### config.mk
export PLATFORM = asap7
export DESIGN_NAME = wb_req_queue
export DESIGN_NICKNAME = d
export VERILOG_FILES = /design/src/rtl/wb_req_pkg.sv /design/src/rtl/wb_req_fifo.sv /design/src/rtl/wb_req_queue.sv
export SDC_FILE = /design/constraint.sdc
export NUM_CORES = 1
export LEC_CHECK = 0
export CAP_MARGIN = 20
export CELL_PAD_IN_SITES_DETAIL_PLACEMENT = 1
export CELL_PAD_IN_SITES_GLOBAL_PLACEMENT = 2
export CORE_ASPECT_RATIO = 1.1
export CORE_MARGIN = 1
export CORE_UTILIZATION = 40
export CORNER = BC
export DETAILED_ROUTE_END_ITERATION = 7
export DONT_BUFFER_PORTS = 1
export GPL_ROUTABILITY_DRIVEN = 0
export GPL_TIMING_DRIVEN = 0
export PLACE_DENSITY = 0.77
export SLEW_MARGIN = 25
export SYNTH_ARGS = -nofsm -noshare
export SYNTH_HDL_FRONTEND = slang
export SYNTH_HIERARCHICAL = 1
export SYNTH_MINIMUM_KEEP_SIZE = 0
export SYNTH_SLANG_ARGS = --single-unit
### constraint.sdc
# times in ps, capacitances in fF
create_clock -name clk -period 660 [get_ports clk]
set_clock_uncertainty 10 [all_clocks]
set_input_delay 66 -clock clk [delete_from_list [all_inputs] [get_ports clk]]
set_output_delay 66 -clock clk [all_outputs]
set_load 2 [all_outputs]
### src/rtl/wb_req_pkg.sv
`default_nettype none
// ============================================================================
// Module   : wb_req_pkg
// Brief    : Shared request type, sequencer states and defaults for wb_req_queue.
// Revision : 1.0 - initial release
// ============================================================================
package wb_req_pkg;

    typedef struct packed {
        logic [31:0] addr;
        logic [31:0] data;
        logic [3:0]  we;
        logic [2:0]  naccess;
    } wb_req_t;

    typedef enum logic [1:0] {
        IDLE  = 2'd0,
        ISSUE = 2'd1,
        RESP  = 2'd2
    } wbq_state_e;

    localparam logic [31:0] c_err_data_default = 32'hDEAD_BEEF;

endpackage
`default_nettype wire

### src/rtl/wb_req_fifo.sv
`default_nettype none
// ============================================================================
// Module   : wb_req_fifo
// Brief    : Synchronous request FIFO with wrap-bit pointers and occupancy.
// Revision : 1.0 - initial release
// ============================================================================
module wb_req_fifo
    import wb_req_pkg::*;
#(
    parameter int DEPTH = 4
) (
    input  logic                   clk,
    input  logic                   rstn_i,
    input  logic                   i_push,
    input  wb_req_t                i_data,
    input  logic                   i_pop,
    output wb_req_t                o_head,
    output logic                   o_full,
    output logic                   o_empty,
    output logic [$clog2(DEPTH):0] o_level
);

    localparam int AW = $clog2(DEPTH);

    wb_req_t       r_mem [DEPTH];
    logic [AW:0]   r_wr_ptr;
    logic [AW:0]   r_rd_ptr;
    logic          w_push;
    logic          w_pop;

    // Pointers carry one extra wrap bit so full and empty are distinguishable.
    assign o_full  = (r_wr_ptr[AW] != r_rd_ptr[AW]) &&
                     (r_wr_ptr[AW-1:0] == r_rd_ptr[AW-1:0]);
    assign o_empty = (r_wr_ptr == r_rd_ptr);
    assign o_level = r_wr_ptr - r_rd_ptr;
    assign o_head  = r_mem[r_rd_ptr[AW-1:0]];

    assign w_push  = i_push && !o_full;
    assign w_pop   = i_pop && !o_empty;

    always_ff @(posedge clk or negedge rstn_i) begin
        if (!rstn_i) begin
            r_wr_ptr <= '0;
            r_rd_ptr <= '0;
        end else begin
            if (w_push) r_wr_ptr <= r_wr_ptr + 1'b1;
            if (w_pop)  r_rd_ptr <= r_rd_ptr + 1'b1;
        end
    end

    always_ff @(posedge clk) begin
        if (w_push) r_mem[r_wr_ptr[AW-1:0]] <= i_data;
    end

endmodule
`default_nettype wire

### src/rtl/wb_req_queue.sv
`default_nettype none
// ============================================================================
// Module   : wb_req_queue
// Brief    : Buffers core requests and issues them one at a time to wb_master,
//            returning data/ack (or a timeout error) on a ready/valid port.
// Revision : 1.0 - initial release
// ============================================================================
module wb_req_queue
    import wb_req_pkg::*;
#(
    parameter int          DEPTH    = 4,
    parameter int          TIMEOUT  = 256,
    parameter logic [31:0] ERR_DATA = c_err_data_default
) (
    input  logic                   clk,
    input  logic                   rstn_i,
    input  logic                   req_valid_i,
    output logic                   req_ready_o,
    input  logic [31:0]            req_addr_i,
    input  logic [31:0]            req_data_i,
    input  logic [3:0]             req_we_i,
    input  logic [2:0]             req_naccess_i,
    output logic                   m_valid_o,
    output logic [31:0]            m_addr_o,
    output logic [31:0]            m_data_o,
    output logic [3:0]             m_we_o,
    output logic [2:0]             m_naccess_o,
    input  logic                   m_valid_i,
    input  logic [31:0]            m_data_i,
    output logic                   rsp_valid_o,
    input  logic                   rsp_ready_i,
    output logic [31:0]            rsp_data_o,
    output logic                   rsp_write_o,
    output logic                   rsp_err_o,
    output logic [$clog2(DEPTH):0] level_o
);

    localparam int               CNT_W       = (TIMEOUT > 0) ? $clog2(TIMEOUT + 1) : 1;
    localparam logic [CNT_W-1:0] c_tcnt_last = CNT_W'((TIMEOUT > 0) ? TIMEOUT - 1 : 0);
    localparam logic [CNT_W-1:0] c_tcnt_max  = '1;

    wbq_state_e       r_state;
    wbq_state_e       w_next_state;
    wb_req_t          w_fifo_in;
    wb_req_t          w_fifo_head;
    wb_req_t          r_issue;
    logic             w_fifo_full;
    logic             w_fifo_empty;
    logic             w_pop;
    logic             w_complete;
    logic             w_expire;
    logic             w_issue_is_write;
    logic             r_head_seen;
    logic [CNT_W-1:0] r_tcnt;
    logic [31:0]      r_rsp_data;
    logic             r_rsp_write;
    logic             r_rsp_err;

    assign w_fifo_in        = '{addr: req_addr_i, data: req_data_i,
                                we: req_we_i, naccess: req_naccess_i};
    assign req_ready_o      = !w_fifo_full;
    assign w_issue_is_write = (r_issue.we != 4'd0);

    wb_req_fifo #(
        .DEPTH (DEPTH)
    ) u_fifo (
        .clk     (clk),
        .rstn_i  (rstn_i),
        .i_push  (req_valid_i),
        .i_data  (w_fifo_in),
        .i_pop   (w_pop),
        .o_head  (w_fifo_head),
        .o_full  (w_fifo_full),
        .o_empty (w_fifo_empty),
        .o_level (level_o)
    );

    always_ff @(posedge clk or negedge rstn_i) begin
        if (!rstn_i) r_state <= IDLE;
        else         r_state <= w_next_state;
    end

    always_comb begin
        w_next_state = r_state;
        w_pop        = 1'b0;
        w_complete   = 1'b0;
        w_expire     = 1'b0;
        case (r_state)
            // The sequencer acts on the registered non-empty view, so a freshly
            // written head is issued one cycle after it becomes visible.
            IDLE: begin
                if (r_head_seen && !w_fifo_empty) begin
                    w_pop        = 1'b1;
                    w_next_state = ISSUE;
                end
            end
            ISSUE: begin
                if (m_valid_i) begin
                    w_complete   = 1'b1;
                    w_next_state = RESP;
                end else if ((TIMEOUT != 0) && (r_tcnt == c_tcnt_last)) begin
                    w_expire     = 1'b1;
                    w_next_state = RESP;
                end
            end
            RESP: begin
                if (rsp_ready_i) w_next_state = IDLE;
            end
            default: w_next_state = IDLE;
        endcase
    end

    always_ff @(posedge clk or negedge rstn_i) begin
        if (!rstn_i) begin
            r_head_seen <= 1'b0;
            r_issue     <= '0;
            r_tcnt      <= '0;
            r_rsp_data  <= '0;
            r_rsp_write <= 1'b0;
            r_rsp_err   <= 1'b0;
        end else begin
            r_head_seen <= !w_fifo_empty;
            if (w_pop) begin
                r_issue <= w_fifo_head;
                r_tcnt  <= '0;
            end else if ((r_state == ISSUE) && (r_tcnt != c_tcnt_max)) begin
                r_tcnt  <= r_tcnt + CNT_W'(1);
            end
            if (w_complete) begin
                r_rsp_data  <= w_issue_is_write ? 32'd0 : m_data_i;
                r_rsp_write <= w_issue_is_write;
                r_rsp_err   <= 1'b0;
            end else if (w_expire) begin
                r_rsp_data  <= ERR_DATA;
                r_rsp_write <= w_issue_is_write;
                r_rsp_err   <= 1'b1;
            end
        end
    end

    assign m_valid_o   = (r_state == ISSUE);
    assign m_addr_o    = r_issue.addr;
    assign m_data_o    = r_issue.data;
    assign m_we_o      = r_issue.we;
    assign m_naccess_o = r_issue.naccess;

    assign rsp_valid_o = (r_state == RESP);
    assign rsp_data_o  = r_rsp_data;
    assign rsp_write_o = r_rsp_write;
    assign rsp_err_o   = r_rsp_err;

endmodule
`default_nettype wire

==> results of run 1 <==
-- registers in the layout, indices dropped and copies added, names as in the netlist, 2 cells and up --
signal and count:
m_naccess_o 3, rsp_data_o 32, m_we_o 4, u_fifo/r_mem 284
u_fifo/r_wr_ptr 3, m_addr_o 32, u_fifo/r_rd_ptr 3, r_state 2
r_tcnt 9, m_data_o 32
-- layout make-up --
cell class                      count  area [sq um]  share of cell area
Clock inverter                      3         0.219            0.000745
Sequential cell                   407           129               0.441
Tie cell                          123          5.38              0.0183
Inverter                          407          17.8              0.0607
Timing Repair Buffer              226          16.8              0.0573
Clock buffer                       34          9.03              0.0307
Buffer                            168          13.3              0.0454
Tap cell                          196          5.72              0.0195
Multi-Input combinational cell    926          95.9               0.326
-- per-layer routing --
metal  vias up  GRT usage
M7           -          0
M6           0          0
M5           2     0.0169
M4         148     0.0230
M3        1021      0.240
M2       10700      0.246
M1        7149          -
-- power by group through the flow --
stage	sequential, mW	clock [mW]	combinational, mW
after floorplan	1.87	0	1.97
after global placement	1.88	0	2.28
after detailed placement	1.89	0	2.30
after CTS	1.86	0.720	2.42
after global routing	1.87	0.743	2.53
final	1.85	0.712	2.42
-- placed cells by master (no fill, tap or decap), drive strengths merged, types with 77 or more instances in the layout --
| cell type | Yosys | routed |
|---|---|---|
| DFFASRHQN | 123 | 123 |
| NAND2 | 82 | 82 |
| INV | 407 | 410 |
| AO32 | 291 | 291 |
| AO21 | 238 | 238 |
| TIEHI | 2 | 123 |
| NOR2 | 77 | 77 |
| BUF | 168 | 428 |
| DFFHQN | 284 | 284 |
-- repair_timing --
item	in CTS	in global routing
setup endpoints to repair	0	0
hold endpoints to repair	440	34
hold buffers	208	17
-- worst min-delay path by stage --
stage / start / endpoint / slack [ps] / depth (start not counted)
after floorplan: rsp_err_o$_DFFE_PN0P_ / rsp_err_o$_DFFE_PN0P_ / 28 / 1
after global placement: rsp_err_o$_DFFE_PN0P_ / rsp_err_o$_DFFE_PN0P_ / 30 / 1
after detailed placement: rsp_err_o$_DFFE_PN0P_ / rsp_err_o$_DFFE_PN0P_ / 31 / 1
after CTS: req_addr_i[13] / u_fifo/r_mem[2][52]$_DFFE_PP_ / 0.05 / 2
after global routing: req_data_i[23] / u_fifo/r_mem[0][30]$_DFFE_PP_ / 0.04 / 2
final: req_data_i[8] / u_fifo/r_mem[1][15]$_DFFE_PP_ / 2 / 2
-- cells by family after synthesis --
group / Yosys count / synth area share
fa+ha+maj: 1 / 0.000796
simple gates: 270 / 0.0939
other cells: 2 / 0.000341
flops: 407 / 0.505
compound gates: 646 / 0.273
xor+xnor: 9 / 0.00574
buf+inv: 575 / 0.121
==> results_dict.tcl, run 1 <==
set metrics [dict create \
    r2r_start "u_fifo/r_wr_ptr[1]$_DFFE_PN0P_" \
    cts_root_buf "BUFx8" \
    cts_sinks 407 \
    wl_m2_microns 2590 \
    die_w_microns 26.1 \
    end_kind "register" \
    viasPerCell 7.63 \
    dr_wl_m4_microns 618 \
    initial_core_util 0.403 \
    relSlewSlack 0.614 \
    cts_setup_buffers 0 \
    ys_seq_area_frac 0.505 \
    top_layer "M6" \
    final_util 0.461 \
    path_buf_inv 5 \
    avgSynthCellArea_sq_um 0.134 \
    nFillCells 4109 \
    cp_top_family "buffers and inverters" \
    rsz0062_at_grt "no" \
    fin_nets 2389 \
    avgRoutedWirePerCell_microns 2.78 \
    worstPathCellList "BUFx2 -> XOR2x2 -> OR3x1 -> INVx1 -> OR4x1 -> INVx2 -> BUFx6f -> BUFx12f -> AND3x1 -> XNOR2x2" \
    hold_path.class "in -> reg" \
    crit_required_ps 704 \
    pin_count 219 \
    synth.largest_area_cell "DFFHQNx1" \
    ys_warn_count 33 \
    maxCapViolCount 0 \
    first_pass_iters 6 \
    synth.distinct_cells 38 \
    n_antenna_cell 0 \
    clk_path_buf_depth 3 \
    vias 19000 \
    clk_latency_ps 71 \
    yosys-top-cells-count "INVx1 (406), DFFHQNx1 (284), AO32x1 (234), AO21x1 (215), BUFx2 (151)" \
    route.antenna.remaining_nets 0 \
    drc_errors 0 \
    dpl.hpwl_microns 4760 \
    h-tree-depth 1 \
    pwr-share-clk 0.143 \
    crit_end "u_fifo/r_rd_ptr[1]$_DFFE_PN0P_" \
    setup_viol 0 \
    stdcell_area_sq_um 294 \
    cp-start-kind "register" \
    grt_usage 0.109 \
    status "finished, final reports clean" \
    row_count 98 \
    slowest_delay_ps 42 \
    synthesis.area_sq_um 257 \
    p_leak_nw 151 \
    cts.clk_slew.worst_paths_ps 18 \
    synth-seq-cells 407 \
    r2r_end "u_fifo/r_rd_ptr[1]$_DFFE_PN0P_" \
    grt_max_degree 123 \
    yosysTopAreaCellShare 0.323 \
    slew_viol_final 0 \
    core-area_sq_um 637 \
    grt_pass1_vias 17900 \
    pwr-share-comb 0.485 \
    yosysMostFrequentCell "INVx1" \
    ys_top_cells_by_area "DFFHQNx1 (32%), DFFASRHQNx1 (18%), AO32x1 (11%)" \
    crit_fanout 12 \
    worst_slack_ps 354 \
    pre_cts_slack_ps 359 \
    critPathKind "reg -> reg" \
    internal-power_mw 3.21 \
    die_h_microns 28.6 \
    ir_worst_vdd_v 0.00371 \
    drive_gt1_frac 0.296 \
    grt_pass1_wl_microns 10200 \
    area_delta_synth_final_pct 14.5 \
    power.total_mw 4.98 \
    drt_wl_total_microns 6930 \
    fmax_mhz 3270 \
    regToRegSetupSlack_ps 354 \
    worst_r2r_path_depth 10 \
    worstPathArrival_ps 350 \
    layout.cells.non_filler 2490 \
    worst_pin_slew_ps 123 \
    routed-wl-m3_microns 3570 \
    dr.first_iter.drc_count 497 \
    fin_crit_ps 306 \
    synth-main-ff-cell "DFFHQNx1" \
    slowest_stage "OR4x1" \
    cts_tree "built" \
    hold_viol_final 0 \
    synthArstFlopShare 0.302 \
    postSynthCellCount 1910 \
    dp.cells 2227 \
    placed_area_sq_um 268 \
    cts-buffers-inserted 21 \
    hold_slack_ps 2.47 \
    swShare 0.355 \
    worst-path-stages 10 \
    dieArea_sq_um 747 \
    critPathLaunch "u_fifo/r_wr_ptr[1]$_DFFE_PN0P_" \
    cellPowerDensity_nw_per_um2 17000 \
    io_buffers 0 \
    seqPwrFrac 0.372 \
    netSwitchingPower_mw 1.77 \
    grt.overflow.total 0 \
    timing.final.crit_share 0.464 \
    fin_tns_setup_ps 0 \
]
Note: power is estimated with default switching activity, not from simulation.
==> run 2: changes to the inputs <==
- CORE_UTILIZATION: 40 -> 38
- clock period: 660 -> 262 ps (I/O delays scaled with it)
==> results_dict.tcl, run 2 (synthesis gave the netlist of run 1 again) <==
set metrics [dict create \
    dr.first_iter.drc_count 601 \
    p_leak_nw 171 \
    final_common_cell "BUFx2" \
    worst_r2r_path_depth 11 \
    die_h_microns 29.3 \
    layout.cells.non_filler 2901 \
    routed-wl-m3_microns 3830 \
    clk_latency_ps 72 \
    maxCapViolCount 0 \
    worst_slack_ps -3.08 \
    path_buf_inv 6 \
    dpl.hpwl_microns 4790 \
    wl_m2_microns 2850 \
    cellPowerDensity_nw_per_um2 40700 \
    io_buffers 0 \
    cts-buffers-inserted 22 \
    cp-start-kind "register" \
    rsz0062_at_grt "yes" \
    initial_core_util 0.384 \
    worst_pin_slew_ps 91.2 \
    fin_crit_ps 265 \
    dieArea_sq_um 783 \
    status "finished, violations left" \
    layout_common_cells "BUFx2 (751), INVx1 (404), DFFHQNx1 (284), AO32x1 (234), AO21x1 (215)" \
    timing.final.crit_share 1.01 \
    power.total_mw 13.2 \
    die_w_microns 26.8 \
    h-tree-depth 1 \
    setup_viol 33 \
    ir_worst_vdd_v 0.00934 \
    cp_top_family "buffers and inverters" \
    avgRoutedWirePerCell_microns 2.59 \
    area_delta_synth_final_pct 26.8 \
    cts_sinks 407 \
    hold_path.class "in -> reg" \
    grt_pass1_wl_microns 10600 \
    min-delay-start "req_data_i[8]" \
    dr_wl_m4_microns 653 \
    relSlewSlack 0.715 \
    crit_top_cell "BUFx6f" \
    dp.cells 2231 \
    hold_slack_ps 1.54 \
    route.antenna.remaining_nets 0 \
    drt_wl_total_microns 7510 \
    worstPathArrival_ps 311 \
    worstPathCellList "BUFx6f -> XOR2x1 -> OR3x1 -> INVx2 -> OR4x2 -> INVx2 -> BUFx6f -> BUFx6f -> BUFx12f -> AND2x2 -> AO21x2" \
    crit_fanout 10 \
    stdcell_area_sq_um 325 \
    final_util 0.487 \
    grt_pass1_vias 19100 \
    slowest_stage "DFFASRHQNx1" \
    violations "setup timing" \
    clk_path_buf_depth 3 \
    fin_nets 2794 \
    end_kind "register" \
    first_pass_iters 4 \
    core-area_sq_um 668 \
    grt.overflow.total 0 \
    cts_root_buf "BUFx8" \
    worst-path-stages 11 \
    cts.clk_slew.worst_paths_ps 20 \
    critPathKind "reg -> reg" \
    cts_tree "built" \
    largest_reg_flops 284 \
    slew_viol_final 0 \
    r2r_start "u_fifo/r_rd_ptr[0]$_DFFE_PN0P_" \
    vias 21000 \
    pin_count 219 \
    drive_gt1_frac 0.405 \
    slowest_delay_ps 45 \
    drc_errors 0 \
    placed_area_sq_um 268 \
    grt_usage 0.106 \
    crit_required_ps 307 \
    fmax_mhz 3770 \
    row_count 100 \
    hold_viol_final 0 \
    viasPerCell 7.24 \
    holdPathStages 5 \
    critPathLaunch "u_fifo/r_rd_ptr[0]$_DFFE_PN0P_" \
    n_antenna_cell 0 \
    grt_max_degree 124 \
]
-- run 2: cell types whose count changed in the layout (fill, tap and decap cells not counted), sizes merged --
cell and delta:
BUF +406, CKINVDC +1
-- run 2: metrics by stage --
step                      setup TNS (ps)  setup slack (ps)
after global placement             -1148             -41.0
after CTS                          -7.66             -3.25
final                              -51.6             -3.08
after detailed placement           -1218             -42.7
after floorplan                    -4.48             -2.46
after global routing                -254             -7.92
-- run 2: area by class of cell --
class | instances | area (sq um)
Tap cell | 200 | 5.83
Clock inverter | 4 | 0.671
Fill cell | 4562 | 342
Buffer | 167 | 13.8
Tie cell | 123 | 5.38
Inverter | 407 | 17.9
Timing Repair Buffer | 631 | 47.3
Clock buffer | 36 | 8.68
Multi-Input combinational cell | 926 | 96.4
Sequential cell | 407 | 129
-- run 2: worst min-delay path, cell delays in order --
cell and delay (ps):
BUFx2 10, BUFx2 12, BUFx2 12, BUFx2 15, AO32x1 18
-- run 2: timing repair --
item,CTS,global route
setup buffers,12,11
hold buffers,457,149
endpoints found under the setup margin,82,84
pin swaps,5,12
gates cloned,0,1
hold endpoints to repair,443,99
-- run 2: final timing paths --
path                                                  to  slack (ps)
min                        u_fifo/r_mem[2][15]$_DFFE_PP_           2
max reg2reg                     m_data_o[22]$_DFFE_PN0P_          -3
min in group asynchronous       m_data_o[17]$_DFFE_PN0P_           9
min reg2reg                        rsp_err_o$_DFFE_PN0P_          33
max                             m_data_o[22]$_DFFE_PN0P_          -3
max in group asynchronous       m_addr_o[20]$_DFFE_PN0P_         152
-- run 2: report_power, final --
group	leakage, nW	internal [mW]	switching (mW)
registers	58.1	4.18	0.495
clock network	8.82	0.921	0.842
logic	104	3.45	3.35
-- run 2: metal layers --
metal | GRT usage | part of all wire | vias up
M1 | - | - | 7961
M2 | 0.244 | 0.38 | 11800
M3 | 0.230 | 0.51 | 1079
M4 | 0.0221 | 0.087 | 140
M5 | 0.0192 | 0.023 | 0
M6 | 0 | 0 | 0
M7 | 0 | 0 | -
==> run 3: changes to the inputs <==
- REMOVE_ABC_BUFFERS: not set -> 1
==> results_dict.tcl, run 3 (synthesis gave the netlist of run 1 again) <==
set metrics [dict create \
    grt.overflow.total 0 \
    end_kind "register" \
    row_count 100 \
    r2r_start "u_fifo/r_rd_ptr[0]$_DFFE_PN0P_" \
    drt_wl_total_microns 8480 \
    violations "setup timing" \
    fin_crit_ps 273 \
    route.antenna.remaining_nets 0 \
    cts.clk_slew.worst_paths_ps 19 \
    crit_required_ps 309 \
    area_delta_synth_final_pct 30.5 \
    vias 21600 \
    h-tree-depth 1 \
    internal-power_mw 9.24 \
    clk_latency_ps 71 \
    worstPathArrival_ps 320 \
    fmax_mhz 3660 \
    dpl.hpwl_microns 3870 \
    cp-start-kind "register" \
    cts_root_buf "BUFx8" \
    hold_slack_ps 6.17 \
    critPathLaunch "u_fifo/r_rd_ptr[0]$_DFFE_PN0P_" \
    pwr-share-comb 0.548 \
    cts_tree "built" \
    layout.cells.non_filler 2811 \
    first_pass_iters 4 \
    core-area_sq_um 668 \
    cts_sinks 407 \
    maxCapViolCount 0 \
    cts-buffers-inserted 22 \
    seqPwrFrac 0.327 \
    regToRegSetupSlack_ps -11 \
    n_antenna_cell 0 \
    critPathKind "reg -> reg" \
    drc_errors 0 \
    hold_path.class "in -> reg" \
    swShare 0.357 \
    dr_wl_m4_microns 822 \
    dp.cells 2108 \
    timing.final.crit_share 1.04 \
    rsz0062_at_grt "yes" \
    die_h_microns 29.3 \
    grt_usage 0.115 \
    pin_count 219 \
    worst_slack_ps -11.1 \
    final_common_cell "BUFx2" \
    min-delay-start "m_data_i[23]" \
    dieArea_sq_um 783 \
    initial_core_util 0.384 \
    hold_viol_final 0 \
    netSwitchingPower_mw 5.13 \
    drive_gt1_frac 0.389 \
    largest_reg_flops 284 \
    wl_m2_microns 2980 \
    grt_max_degree 152 \
    pwr-share-clk 0.125 \
    relSlewSlack 0.240 \
    dr.first_iter.drc_count 607 \
    io_buffers 0 \
    grt_pass1_vias 19500 \
    nFillCells 4296 \
    setup_viol 81 \
    status "finished, violations left" \
    slew_viol_final 0 \
    avgRoutedWirePerCell_microns 3.02 \
    routed-wl-m3_microns 4490 \
    ir_worst_vdd_v 0.0136 \
    fin_nets 2704 \
    grt_pass1_wl_microns 11300 \
    die_w_microns 26.8 \
    viasPerCell 7.70 \
    layout_common_cells "BUFx2 (580), INVx1 (400), DFFHQNx1 (284), AO32x1 (234), AO21x1 (215)" \
    cellPowerDensity_nw_per_um2 42900 \
    p_leak_nw 187 \
    worst_pin_slew_ps 243 \
    crit_fanout 8 \
    clk_path_buf_depth 3 \
]
-- run 3: worst max-delay path: stages (launching register included) --
cell and delay, ps:
DFFASRHQNx1 46, BUFx3 17, XOR2x1 22, OR3x2 18, INVx2 6, OR4x2 35
BUFx16f 19, INVx8 9, BUFx16f 16, BUFx12f 18, AND2x4 15, AO21x1 11
-- run 3: per-layer routing --
layer	vias to the layer above	part of all wire	global-route usage
M2	12300	0.35	0.259
M5	0	0.023	0.0154
M6	0	0	0
M3	1410	0.53	0.255
M1	7799	-	-
M4	177	0.097	0.0251
M7	-	0	0
-- run 3: path summary, 6_finish.rpt --
check | to | depth (start not counted)
setup / recovery | m_data_o[0]$_DFFE_PN0P_ | 11
hold / removal | rsp_data_o[23]$_DFFE_PN0P_ | 6
setup reg to reg | m_data_o[0]$_DFFE_PN0P_ | 11
hold reg to reg | u_fifo/r_mem[3][29]$_DFFE_PP_ | 2
max in group asynchronous | m_data_o[15]$_DFFE_PN0P_ | 7
min in group asynchronous | rsp_data_o[24]$_DFFE_PN0P_ | 6
-- run 3: power groups by stage --
stage | sequential (mW) | clock, mW | combinational, mW
global placement | 4.75 | 0 | 4.00
detailed placement | 4.79 | 0 | 5.82
floorplan | 4.76 | 0 | 3.99
CTS | 4.68 | 1.82 | 7.25
finish | 4.70 | 1.80 | 7.87
global route | 4.73 | 1.88 | 8.14
-- run 3: metrics by stage --
step	total power [mW]	utilization	area [sq um]	setup slack [ps]	TNS, ps
finish	14.4	0.501	335	-11.1	-472
floorplan	8.75	-	249	-937	-273690
CTS	13.7	0.478	319	-10.0	-212
global route	14.7	0.501	335	-20.9	-945
detailed placement	10.6	0.396	265	-128	-20785
global placement	8.75	0.381	254	-1240	-355369
-- run 3: layout make-up --
cell class / count / area [sq um] / area share
Clock buffer: 37 / 9.05 / 0.0271
Clock inverter: 3 / 0.262 / 0.000784
Inverter: 407 / 18.2 / 0.0543
Multi-Input combinational cell: 933 / 102 / 0.305
Sequential cell: 407 / 129 / 0.387
Tap cell: 200 / 5.83 / 0.0174
Tie cell: 123 / 5.38 / 0.0161
Timing Repair Buffer: 700 / 64.5 / 0.193
Timing Repair inverter: 1 / 0.0875 / 0.000261
-- run 3: repair_timing --
action | 4_1_cts | 5_1_grt
endpoints found under the setup margin | 307 | 271
hold buffers | 443 | 137
pin swaps | 39 | 61
gates cloned | 22 | 4
endpoints found under the hold margin | 444 | 51
setup buffers | 43 | 21
